`src/rtl/cpu_pkg.sv`:
```
// Shared CPU definitions: bubble instruction, instruction field bit positions
// and the occupancy encoding used by the pipeline skid buffers.
package cpu_pkg;

    localparam logic [31:0] NOP_WORD_DEFAULT = 32'hF000_0000;

    localparam int unsigned OPCODE_MSB = 31;
    localparam int unsigned OPCODE_LSB = 26;
    localparam int unsigned RD_MSB     = 25;
    localparam int unsigned RD_LSB     = 21;
    localparam int unsigned RS_MSB     = 20;
    localparam int unsigned RS_LSB     = 16;
    localparam int unsigned RT_MSB     = 15;
    localparam int unsigned RT_LSB     = 11;
    localparam int unsigned SHAMT_MSB  = 10;
    localparam int unsigned SHAMT_LSB  = 6;
    localparam int unsigned IMM16_MSB  = 15;
    localparam int unsigned IMM26_MSB  = 25;
    localparam int unsigned IMM21_MSB  = 20;
    localparam int unsigned SIDX_MSB   = 25;
    localparam int unsigned SIDX_LSB   = 20;
    localparam int unsigned XCOOR_MSB  = 19;
    localparam int unsigned XCOOR_LSB  = 10;
    localparam int unsigned YCOOR_MSB  = 9;

    typedef enum logic [1:0] {
        BUF_EMPTY = 2'd0,
        BUF_MAIN  = 2'd1,
        BUF_FULL  = 2'd2
    } buf_state_t;

endpackage

```
`src/rtl/pipe_skid_buf.sv`:
```
// Two-entry main/skid buffer with flush. in_ready comes straight from the
// occupancy register, so it never depends combinationally on out_ready.
module pipe_skid_buf
    import cpu_pkg::*;
#(
    parameter int unsigned W = 64
) (
    input  logic         clk,
    input  logic         rst_n,
    input  logic         flush,
    input  logic         in_valid,
    output logic         in_ready,
    input  logic [W-1:0] in_data,
    output logic         out_valid,
    input  logic         out_ready,
    output logic [W-1:0] out_data
);

    buf_state_t  state_q, state_d;
    logic [W-1:0] main_q;
    logic [W-1:0] skid_q;
    logic         accept;
    logic         consume;
    logic         load_main;
    logic         load_skid;
    logic         skid_to_main;

    assign in_ready  = (state_q != BUF_FULL);
    assign out_valid = (state_q != BUF_EMPTY);
    assign out_data  = main_q;
    assign accept    = in_valid && in_ready;
    assign consume   = out_valid && out_ready;

    always_ff @(posedge clk or negedge rst_n) begin
        if (!rst_n) begin
            state_q <= BUF_EMPTY;
        end else begin
            state_q <= state_d;
        end
    end

    always_comb begin
        state_d      = state_q;
        load_main    = 1'b0;
        load_skid    = 1'b0;
        skid_to_main = 1'b0;
        if (flush) begin
            state_d = BUF_EMPTY;
        end else begin
            case (state_q)
                BUF_EMPTY: begin
                    if (accept) begin
                        state_d   = BUF_MAIN;
                        load_main = 1'b1;
                    end
                end
                BUF_MAIN: begin
                    if (consume) begin
                        if (accept) begin
                            load_main = 1'b1;
                        end else begin
                            state_d = BUF_EMPTY;
                        end
                    end else if (accept) begin
                        state_d   = BUF_FULL;
                        load_skid = 1'b1;
                    end
                end
                BUF_FULL: begin
                    // in_ready is low here, so nothing new can arrive alongside the drain
                    if (consume) begin
                        state_d      = BUF_MAIN;
                        skid_to_main = 1'b1;
                    end
                end
                default: state_d = BUF_EMPTY;
            endcase
        end
    end

    always_ff @(posedge clk or negedge rst_n) begin
        if (!rst_n) begin
            main_q <= '0;
            skid_q <= '0;
        end else begin
            if (load_main) begin
                main_q <= in_data;
            end else if (skid_to_main) begin
                main_q <= skid_q;
            end
            if (load_skid) begin
                skid_q <= in_data;
            end
        end
    end

endmodule

```
`src/rtl/ifid_pipe_reg.sv`:
```
// IF/ID pipeline register: skid-buffered instruction hand-off with flush,
// bubble insertion, instruction field decode and a saturating stall counter.
module ifid_pipe_reg
    import cpu_pkg::*;
#(
    parameter int unsigned   IW       = 32,
    parameter int unsigned   AW       = 32,
    parameter logic [IW-1:0] NOP_WORD = IW'(NOP_WORD_DEFAULT),
    parameter int unsigned   CW       = 16
) (
    input  logic          clk,
    input  logic          rst_n,
    input  logic          in_valid,
    output logic          in_ready,
    input  logic [IW-1:0] in_instr,
    input  logic [AW-1:0] in_pc,
    input  logic          flush,
    output logic          out_valid,
    input  logic          out_ready,
    output logic [IW-1:0] out_instr,
    output logic [AW-1:0] out_pc,
    output logic [5:0]    out_opcode,
    output logic [4:0]    out_rd,
    output logic [4:0]    out_rs,
    output logic [4:0]    out_rt,
    output logic [4:0]    out_shamt,
    output logic [15:0]   out_imm16,
    output logic [25:0]   out_imm26,
    output logic [20:0]   out_imm21,
    output logic [5:0]    out_sidx,
    output logic [9:0]    out_xcoor,
    output logic [9:0]    out_ycoor,
    output logic          out_bubble,
    output logic [CW-1:0] stall_cnt
);

    logic [IW+AW-1:0] buf_data;
    logic [IW-1:0]    held_instr;
    logic             main_valid;

    pipe_skid_buf #(
        .W (IW + AW)
    ) u_buf (
        .clk       (clk),
        .rst_n     (rst_n),
        .flush     (flush),
        .in_valid  (in_valid),
        .in_ready  (in_ready),
        .in_data   ({in_instr, in_pc}),
        .out_valid (main_valid),
        .out_ready (out_ready),
        .out_data  (buf_data)
    );

    // PC is passed through even when invalid so it keeps its last loaded value
    assign {held_instr, out_pc} = buf_data;

    assign out_valid  = main_valid;
    assign out_bubble = !main_valid;
    assign out_instr  = main_valid ? held_instr : NOP_WORD;

    assign out_opcode = out_instr[OPCODE_MSB:OPCODE_LSB];
    assign out_rd     = out_instr[RD_MSB:RD_LSB];
    assign out_rs     = out_instr[RS_MSB:RS_LSB];
    assign out_rt     = out_instr[RT_MSB:RT_LSB];
    assign out_shamt  = out_instr[SHAMT_MSB:SHAMT_LSB];
    assign out_imm16  = out_instr[IMM16_MSB:0];
    assign out_imm26  = out_instr[IMM26_MSB:0];
    assign out_imm21  = out_instr[IMM21_MSB:0];
    assign out_sidx   = out_instr[SIDX_MSB:SIDX_LSB];
    assign out_xcoor  = out_instr[XCOOR_MSB:XCOOR_LSB];
    assign out_ycoor  = out_instr[YCOOR_MSB:0];

    always_ff @(posedge clk or negedge rst_n) begin
        if (!rst_n) begin
            stall_cnt <= '0;
        end else if (main_valid && !out_ready && (stall_cnt != '1)) begin
            stall_cnt <= stall_cnt + CW'(1);
        end
    end

endmodule

```
`config.mk`:
```
export PLATFORM = ihp-sg13g2
export DESIGN_NAME = ifid_pipe_reg
export DESIGN_NICKNAME = d
export VERILOG_FILES = /design/src/rtl/cpu_pkg.sv /design/src/rtl/pipe_skid_buf.sv /design/src/rtl/ifid_pipe_reg.sv
export SDC_FILE = /design/constraint.sdc
export NUM_CORES = 1
export LEC_CHECK = 0
export ABC_CLOCK_PERIOD_IN_PS = 900
export BUFFER_PORTS_ARGS = -buffer_cell sg13g2_buf_2
export CORE_MARGIN = 20
export CORE_UTILIZATION = 46
export CTS_CLUSTER_DIAMETER = 120
export DETAILED_ROUTE_END_ITERATION = 6
export PLACE_DENSITY = 0.81
export SYNTH_ARGS = -nofsm -noshare
export SYNTH_HDL_FRONTEND = slang
export SYNTH_SLANG_ARGS = --single-unit
export TNS_END_PERCENT = 100
```
`constraint.sdc`:
```
create_clock -name clk -period 0.9 [get_ports clk]
set_input_delay 0.09 -clock clk [delete_from_list [all_inputs] [get_ports clk]]
set_output_delay 0.09 -clock clk [all_outputs]
set_load 0.01 [all_outputs]
```
Word level (Yosys, flattened, before mapping):

Cells that the tools add are included.
W data, S select, Z words.

* add/sub/neg operators: 1
* eq/ne operators: 8
* multiplexer cells: 20
* reduce and logical (&&, ||, !) cells: 10

Operators by type and width (count)
* $mux W64: 2
* $mux W32: 1
* $add A16 B1 Y16 const B: 1
* $ne A16 B16 Y1 const B: 1
* $mux W2: 6
* $mux W1: 9
* $ne A3 B2 Y1 const B: 2
* $pmux W2 S3: 1
* $logic_and A1 B1 Y1: 4
* $ne A4 B2 Y1 const B: 1
* $ne A4 B4 Y1 const B: 1
* $reduce_and A4 Y1: 1
* $reduce_bool A2 Y1: 2
* $eq A2 B1 Y1 const B: 1
* $eq A2 B2 Y1 const B: 1
* $logic_not A1 Y1: 2
* $logic_not A2 Y1: 1
* $ne A2 B2 Y1 const B: 1
* $pmux W1 S2: 1

* flip-flop bits (word level): 146
* input port bits: 69
* output and inout port bits: 198
* logic and storage cells: 43

Longest topological paths before layout:

Gate-level depths: netlist of run 1.

* depth after elaboration: 7
* gate-level depth with buffers: 7
* gate-level depth less buffers: 5

Cells and area by module:

From an unflattened synthesis of run 1, not the netlist that was laid out.

* cell total of the unflattened synthesis: 589
* area total of the unflattened synthesis: 13139.9 um2

Modules (own cells, without submodules)
* pipe_skid_buf: instances 1, cells an instance 359, area each 10579.8 um2, seq. area each 6368.5 um2
* ifid_pipe_reg: instances 1, cells an instance 230, area each 2560.1 um2, seq. area each 783.8 um2

Worst setup path before layout of run 1:

No wires, ideal clock.

* path kind: reg2reg
* start point: reg stall_cnt[8]
* end point: reg stall_cnt[13]
* setup time: 0.119 ns
* data arrival time: 0.882 ns
* data required time: 0.781 ns
* path slack: -0.101 ns
* stages on the path, launching flop included: 6
* path buffers: 1
* clock period less this slack: 1.001 ns
* path through: dfrbpq_1 -> and4_1 -> and3_1 -> buf_4 -> nand4_1 -> mux2_1

* word-level cells in the longest chain between the ends: 2
* elaborated cells on any way between the ends: 3
* classes of those cells: 1 x add/sub; 1 x eq/ne; 1 x reduce/logical

RTL lines
* from (decl): RTL line ifid_pipe_reg.sv:34 `output logic [CW-1:0] stall_cnt`
* from (signal assigned): RTL line ifid_pipe_reg.sv:78 `stall_cnt <= stall_cnt + CW'(1);`
* branches (longest 2 deep; another with $add A16 B1 Y16)

Several ways; the timed one is not identified.
A chain may end at the register's enable or synchronous reset.

Worst setup path after layout of run 1:

* start point: reg u_buf.state_q[1]
* end point: out out_imm21[8]

* word-level cells in the longest chain between the ends: 2

RTL lines
* from (decl): RTL line pipe_skid_buf.sv:19 `buf_state_t state_q, state_d;`
* from (signal assigned): RTL line pipe_skid_buf.sv:38 `state_q <= state_d;`
* $reduce_bool A2 Y1: RTL line pipe_skid_buf.sv:29 `assign out_valid = (state_q != BUF_EMPTY);`
* $mux W32: RTL line ifid_pipe_reg.sv:60 `assign out_instr = main_valid ? held_instr : NOP_WORD;`
* to (decl): RTL line ifid_pipe_reg.sv:29 `output logic [20:0] out_imm21,`

Every way passes these cells.

==> results of run 1 <==
-- flip-flops by register name (all words and copies together) (netlist names) --
signal          flops
stall_cnt          16
u_buf.skid_q       64
u_buf.out_data     64
u_buf.state_q       2
-- logic make-up (layout without fill, tap and decap cells) --
logic type                count (synthesis)  count (layout)
buffers and inverters                   252             622
DFF                                     146             146
xor gates and xnor gates                  8               8
and+or+nand+nor                          82              82
AOI/OAI and AO/OA                       137             137
muxes                                    66              66
-- cells in the final DEF, fill, tap and decap left out, drive strengths merged, types with 2 or more instances in the layout --
| cell type | n |
|---|---|
| o21ai | 67 |
| and2 | 5 |
| a22oi | 65 |
| buf | 473 |
| mux2 | 66 |
| dlygate4sd3 | 65 |
| inv | 84 |
| nor4 | 2 |
| dfrbpq | 146 |
| nand2 | 9 |
| nand3 | 5 |
| nor3 | 5 |
| and4 | 3 |
| nand2b | 4 |
| or2 | 2 |
| nand4 | 8 |
| a21oi | 4 |
| nor2 | 37 |
| xnor2 | 7 |
-- worst min-delay path, cell delays in order --
cell	delay (ps)
buf_2	80
buf_1	80
a22oi_1	70
nor2_1	40
-- path summary, 6_finish.rpt --
| check | endpoint | slack [ps] |
|---|---|---|
| worst max-delay path | out_imm21[8] | -290 |
| worst min-delay path | u_buf.state_q[0]$_DFFE_PN0P_ | 40 |
| worst max register to register | u_buf.out_data[61]$_DFFE_PN0P_ | -260 |
| worst min register to register | u_buf.out_data[10]$_DFFE_PN0P_ | 300 |
| max in group asynchronous | u_buf.out_data[47]$_DFFE_PN0P_ | 150 |
| min in group asynchronous | u_buf.out_data[13]$_DFFE_PN0P_ | 50 |
-- layer usage --
layer	part of all wire [%]	global-route usage (%)	routed length, µm
Metal4	3.5	0.3817	1110
Metal3	41	14.30	13050
Metal2	56	26.14	17960
Metal5	0	0	0
-- timing repair --
item | in CTS | in global routing
hold buffers | 65 | 0
setup endpoints to repair | 295 | 306
setup buffers | 13 | 9
hold endpoints to repair | 129 | 0
gates resized for setup | 80 | 19
pin swaps | 16 | 10
-- where the power goes --
group,switching (mW),internal (mW)
registers,0.458,10.6
logic,1.56,1.81
clock network,2.28,5.31
total,4.29,17.8
-- stage by stage --
| step | hold slack [ps] | instance area (µm²) | total power, mW |
|---|---|---|---|
| 2_1_floorplan | 145.9 | 12700 | 12.63 |
| 3_3_place_gp | 286.6 | 15050 | 13.83 |
| 3_5_place_dp | 287.8 | 15080 | 13.96 |
| 4_1_cts | 22.14 | 18430 | 21.99 |
| 5_1_grt | 40.87 | 18680 | 22.83 |
| 6_report | 36.15 | 18680 | 22.06 |
-- cell type report --
cell class	count	area (µm²)	area share (%)
flip-flops and latches	146	7169	38.38
repair buffers	489	5964	31.93
multi-input cells	293	3573	19.13
clock buffers	49	1504	8.052
inverters	70	393.7	2.108
clock inverters	14	76.20	0.4080
==> results.py, run 1 <==
metrics = {
    "finish": {
        "synthToLayoutAreaGrowth_pct": 47.66,
        "drive_gt1_share_pct": 44.02,
        "instances_no_fill": 1061,
        "diodes": 0,
        "nFillCells": 1117,
        "postLayoutCoreUtil_pct": 69.40,
        "num-nets-final": 1118,
    },
    "floorplan": {
        "nWellTaps": 0,
        "dieArea_um2": 42370,
        "rows": 43,
        "die-width_um": 205.8,
        "die_y_um": 205.8,
        "io_pins": 267,
        "core_area_um2": 26920,
        "initial_core_util_pct": 47.00,
    },
    "logic_synthesis": {
        "synth_comb_area_leader": "buffers and inverters",
        "syn_nets": 760,
        "yosys_register_bits": 146,
        "synth_top_area_cell": "dfrbpq_1",
        "ys_warn_count": 1,
        "synth_compound_area_share_pct": 10.77,
        "synthTopCellsByCount": "buf_1 (149), dfrbpq_1 (146), inv_1 (69)",
        "ys_top_cells_by_area": "dfrbpq_1 (57%), mux2_1 (9.5%), buf_1 (8.6%)",
        "synthSimpleGateAreaFrac_pct": 5.839,
        "synth_seq_area_share_pct": 56.55,
        "synth_top_area_share_pct": 56.55,
        "yosys-mux-area-fraction_pct": 9.468,
        "syn_inst": 691,
        "synth_most_common_cell": "buf_1",
        "syn_area_per_cell_um2": 18.31,
        "synth_xor_area_share_pct": 0.9181,
        "ys_types": 31,
        "yosys_most_used_dff": "dfrbpq_1",
        "netlist_area_um2": 12650,
    },
    "detailed_routing": {
        "routed_wl_um": 32120,
        "drc_errors": 0,
        "ant_nets": 0,
        "avgRoutedWirePerCell_um": 30.28,
        "drtIter0Drc": 318,
        "via_count": 5899,
        "via_per_inst": 5.560,
        "drt-pass1-iter-count": 4,
    },
    "setup_path": {
        "worst-path-buf-inv": 4,
        "critPathKind": "register to primary output",
        "critPathMaxFanout": 7,
        "cp_slowest_stage_delay_ps": 190,
        "setup.worst_path.start_class": "register",
        "required_ps": 810,
        "r2r-start": "u_buf.state_q[1]$_DFFE_PN0P_",
        "slowest_stage": "dfrbpq_2",
        "crit_path_cell_trace": "nor2_2 -> buf_8 -> buf_16 -> buf_1 -> nor2_2 -> buf_2",
        "cpMostUsedCell": "nor2_2",
        "r2r_cells": 8,
        "path_delay_family": "buffers and inverters",
        "end_kind": "primary output",
        "setup.worst_path.start": "u_buf.state_q[1]$_DFFE_PN0P_",
        "cp_num_cells": 6,
        "crit_arrival_ps": 1100,
    },
    "sta": {
        "slew_headroom_pct": 90.79,
        "clock_skew_ps": 4.824,
        "setup_slack_ps": -293.8,
        "slew_viol_final": 0,
        "grt_setup_unrepaired": "yes",
        "finalSetupViolations": 294,
        "tightest_slew_ps": 230.9,
        "drv_fanout": 1,
        "period_needed_ps": 1194,
        "fmax_ghz": 0.8377,
        "finalCritPeriodShare_pct": 132.6,
        "setup_tns_ps": -66830,
        "hold_viol_final": 0,
    },
    "clock_network": {
        "cts_tree": "built",
        "cts_root_buf": "buf_8",
        "cts_buffers": 49,
        "clk_pin_slew_ps": 20,
        "clock-sinks": 146,
        "cts_buffer_depth": 3,
        "htree_levels": 5,
        "clk_latency_ps": 370,
    },
    "power_and_ir_drop": {
        "powerDensity_nw_per_um2": 1181,
        "max-vdd-ir-drop_v": 0.02068,
        "cellLeakagePower_nw": 734.0,
    },
    "flow_run": {
        "timing.max_cap.violations": 0,
    },
    "placed_design": {
        "dp_hpwl_um": 22440,
        "place_ws_ps": -247.8,
        "place_congestion": 0.6257,
        "place_inst": 913,
        "port_buffers": 266,
    },
    "global_route": {
        "antenna_found_initial": 0,
        "grt_pass1_wl_um": 46480,
        "grt_pass1_vias": 6175,
        "overflow": 0,
        "grt_start_max_net_pins": 17,
        "track_usage_pct": 9.848,
    },
    "run_status": {
        "violations": "fanout limit, setup timing",
        "status": "finished with violations",
    },
    "worst_hold_path": {
        "hold_path_class": "primary input to register",
        "min-delay-start": "out_ready",
        "hold_depth": 4,
    },
}
No activity file was read; power rests on OpenSTA's default activity.
==> inputs of run 2 (changes only) <==
--- a/config.mk
+++ b/config.mk
@@ -12,6 +12,7 @@
 export CTS_CLUSTER_DIAMETER = 120
 export DETAILED_ROUTE_END_ITERATION = 6
 export PLACE_DENSITY = 0.81
+export RECOVER_POWER = 100
 export SYNTH_ARGS = -nofsm -noshare
 export SYNTH_HDL_FRONTEND = slang
 export SYNTH_SLANG_ARGS = --single-unit
==> results.py, run 2 (synthesis gave the netlist of run 1 again) <==
metrics = {
    "clock_network": {
        "clk_pin_slew_ps": 20,
        "cts_buffers": 49,
        "cts_tree": "built",
        "clk_latency_ps": 370,
        "cts_buffer_depth": 3,
        "cts_root_buf": "buf_8",
        "clock-sinks": 146,
        "htree_levels": 5,
    },
    "worst_hold_path": {
        "hold_path_class": "primary input to register",
    },
    "power_and_ir_drop": {
        "cellLeakagePower_nw": 733.7,
        "max-vdd-ir-drop_v": 0.02069,
        "powerDensity_nw_per_um2": 1186,
        "p_total_mw": 21.98,
    },
    "setup_path": {
        "critPathKind": "register to primary output",
        "end_kind": "primary output",
        "crit_arrival_ps": 1100,
        "cpMostUsedCell": "nor2_2",
        "cp_slowest_stage_delay_ps": 190,
        "crit_path_cell_trace": "nor2_2 -> buf_8 -> buf_16 -> buf_1 -> nor2_2 -> buf_2",
        "path_delay_family": "buffers and inverters",
        "setup.worst_path.start_class": "register",
        "critPathMaxFanout": 7,
        "required_ps": 810,
        "worst-path-buf-inv": 4,
        "slowest_stage": "dfrbpq_2",
    },
    "floorplan": {
        "rows": 43,
        "initial_core_util_pct": 47.00,
        "core_area_um2": 26920,
        "nWellTaps": 0,
        "io_pins": 267,
        "die-width_um": 205.8,
        "dieArea_um2": 42370,
        "die_y_um": 205.8,
    },
    "global_route": {
        "gr-usage-metal2_pct": 26.14,
        "grt_util_metal3_pct": 14.30,
        "overflow": 0,
        "grtUsagemetal4_pct": 0.3817,
        "grt_pass1_wl_um": 46480,
        "grt_start_max_net_pins": 17,
        "track_usage_pct": 9.848,
        "antenna_found_initial": 0,
        "busiest_layer": "Metal2",
        "grt_pass1_vias": 6175,
    },
    "flow_run": {
        "timing.max_cap.violations": 0,
    },
    "finish": {
        "num-nets-final": 1118,
        "layout_commonest_cell": "buf_2",
        "drive_gt1_share_pct": 39.59,
        "instances_no_fill": 1061,
        "diodes": 0,
        "final_cell_mix": "buf_2 (254), dfrbpq_1 (137), buf_1 (108)",
        "synthToLayoutAreaGrowth_pct": 46.59,
    },
    "sta": {
        "finalCritPeriodShare_pct": 132.4,
        "slew_headroom_pct": 88.19,
        "drv_fanout": 1,
        "setup_slack_ps": -291.3,
        "hold_ws_ps": 33.12,
        "finalSetupViolations": 302,
        "grt_setup_unrepaired": "yes",
        "tightest_slew_ps": 296.2,
        "hold_viol_final": 0,
        "fmax_ghz": 0.8394,
        "period_needed_ps": 1191,
        "slew_viol_final": 0,
        "clock_skew_ps": 4.976,
    },
    "detailed_routing": {
        "routed_wl_um": 32010,
        "via_count": 5908,
        "drt-pass1-iter-count": 4,
        "via_per_inst": 5.568,
        "ant_nets": 0,
        "drtIter0Drc": 334,
        "avgRoutedWirePerCell_um": 30.17,
        "drc_errors": 0,
    },
    "run_status": {
        "status": "finished with violations",
        "violations": "fanout limit, setup timing",
    },
    "placed_design": {
        "dp_hpwl_um": 22440,
        "place_inst": 913,
        "port_buffers": 266,
        "place_congestion": 0.6257,
    },
}
## run 2: cell types whose count changed in the layout (fill, tap and decap cells not counted)
cell	delta
buf_2	-40
buf_4	-4
buf_1	+45
dlygate4sd2_1	+2
buf_8	-3
## run 2: stage by stage
stage               worst slack (ps)  setup TNS, ps  util [%]  area [µm²]
finish                        -291.3         -66980     68.89       18540
global route                  -390.4         -91270     68.89       18540
CTS                           -350.9         -74380     68.48       18430
detailed placement            -247.8         -30020     56.03       15080
global placement              -135.0         -22920     55.89       15050
floorplan                     -57.23          -1987         -       12700
## run 2: layout make-up
type,count,area [µm²]
clock inverters,14,76.20
flip-flops and latches,146,7169
multi-input cells,293,3573
fillers,1148,8373
inverters,70,393.7
clock buffers,49,1504
repair buffers,489,5828
## run 2: timing repair
item | CTS | global route
endpoints found under the setup margin | 295 | 306
hold buffers | 65 | 0
endpoints found under the hold margin | 129 | 0
pin swaps | 16 | 10
setup buffers | 13 | 9
gates resized for setup | 80 | 19
cloned | 0 | 0
## run 2: path summary, 6_finish.rpt
| path | start | end | slack (ps) | depth (start not counted) |
|---|---|---|---|---|
| min in group asynchronous | rst_n | u_buf.out_data[13]$_DFFE_PN0P_ | 150 | 1 |
| worst max register to register | u_buf.state_q[1]$_DFFE_PN0P_ | u_buf.out_data[61]$_DFFE_PN0P_ | -270 | 8 |
| max in group asynchronous | rst_n | u_buf.out_data[47]$_DFFE_PN0P_ | -90 | 5 |
| worst min register to register | u_buf.out_data[10]$_DFFE_PN0P_ | u_buf.out_data[10]$_DFFE_PN0P_ | 300 | 2 |
| worst max-delay path | u_buf.state_q[1]$_DFFE_PN0P_ | out_imm21[8] | -290 | 6 |
| worst min-delay path | out_ready | u_buf.state_q[0]$_DFFE_PN0P_ | 30 | 4 |
## run 2: worst reg2reg max path: stages (launching register included)
cell and delay [ps]:
dfrbpq_2 190, buf_2 80, buf_1 70, nand2b_2 60
nor3_2 160, or2_2 200, buf_8 110, buf_4 100
o21ai_1 70
## run 2: metal layers
| metal | vias to the layer above | wire length (µm) |
|---|---|---|
| Metal1 | 3041 | - |
| Metal2 | 2690 | 17900 |
| Metal3 | 174 | 12980 |
| Metal4 | 3 | 1113 |
| Metal5 | - | 17 |
## run 2: power by group
part	switching (mW)	internal (mW)
registers	0.453	10.6
logic	1.55	1.74
clock network	2.28	5.31
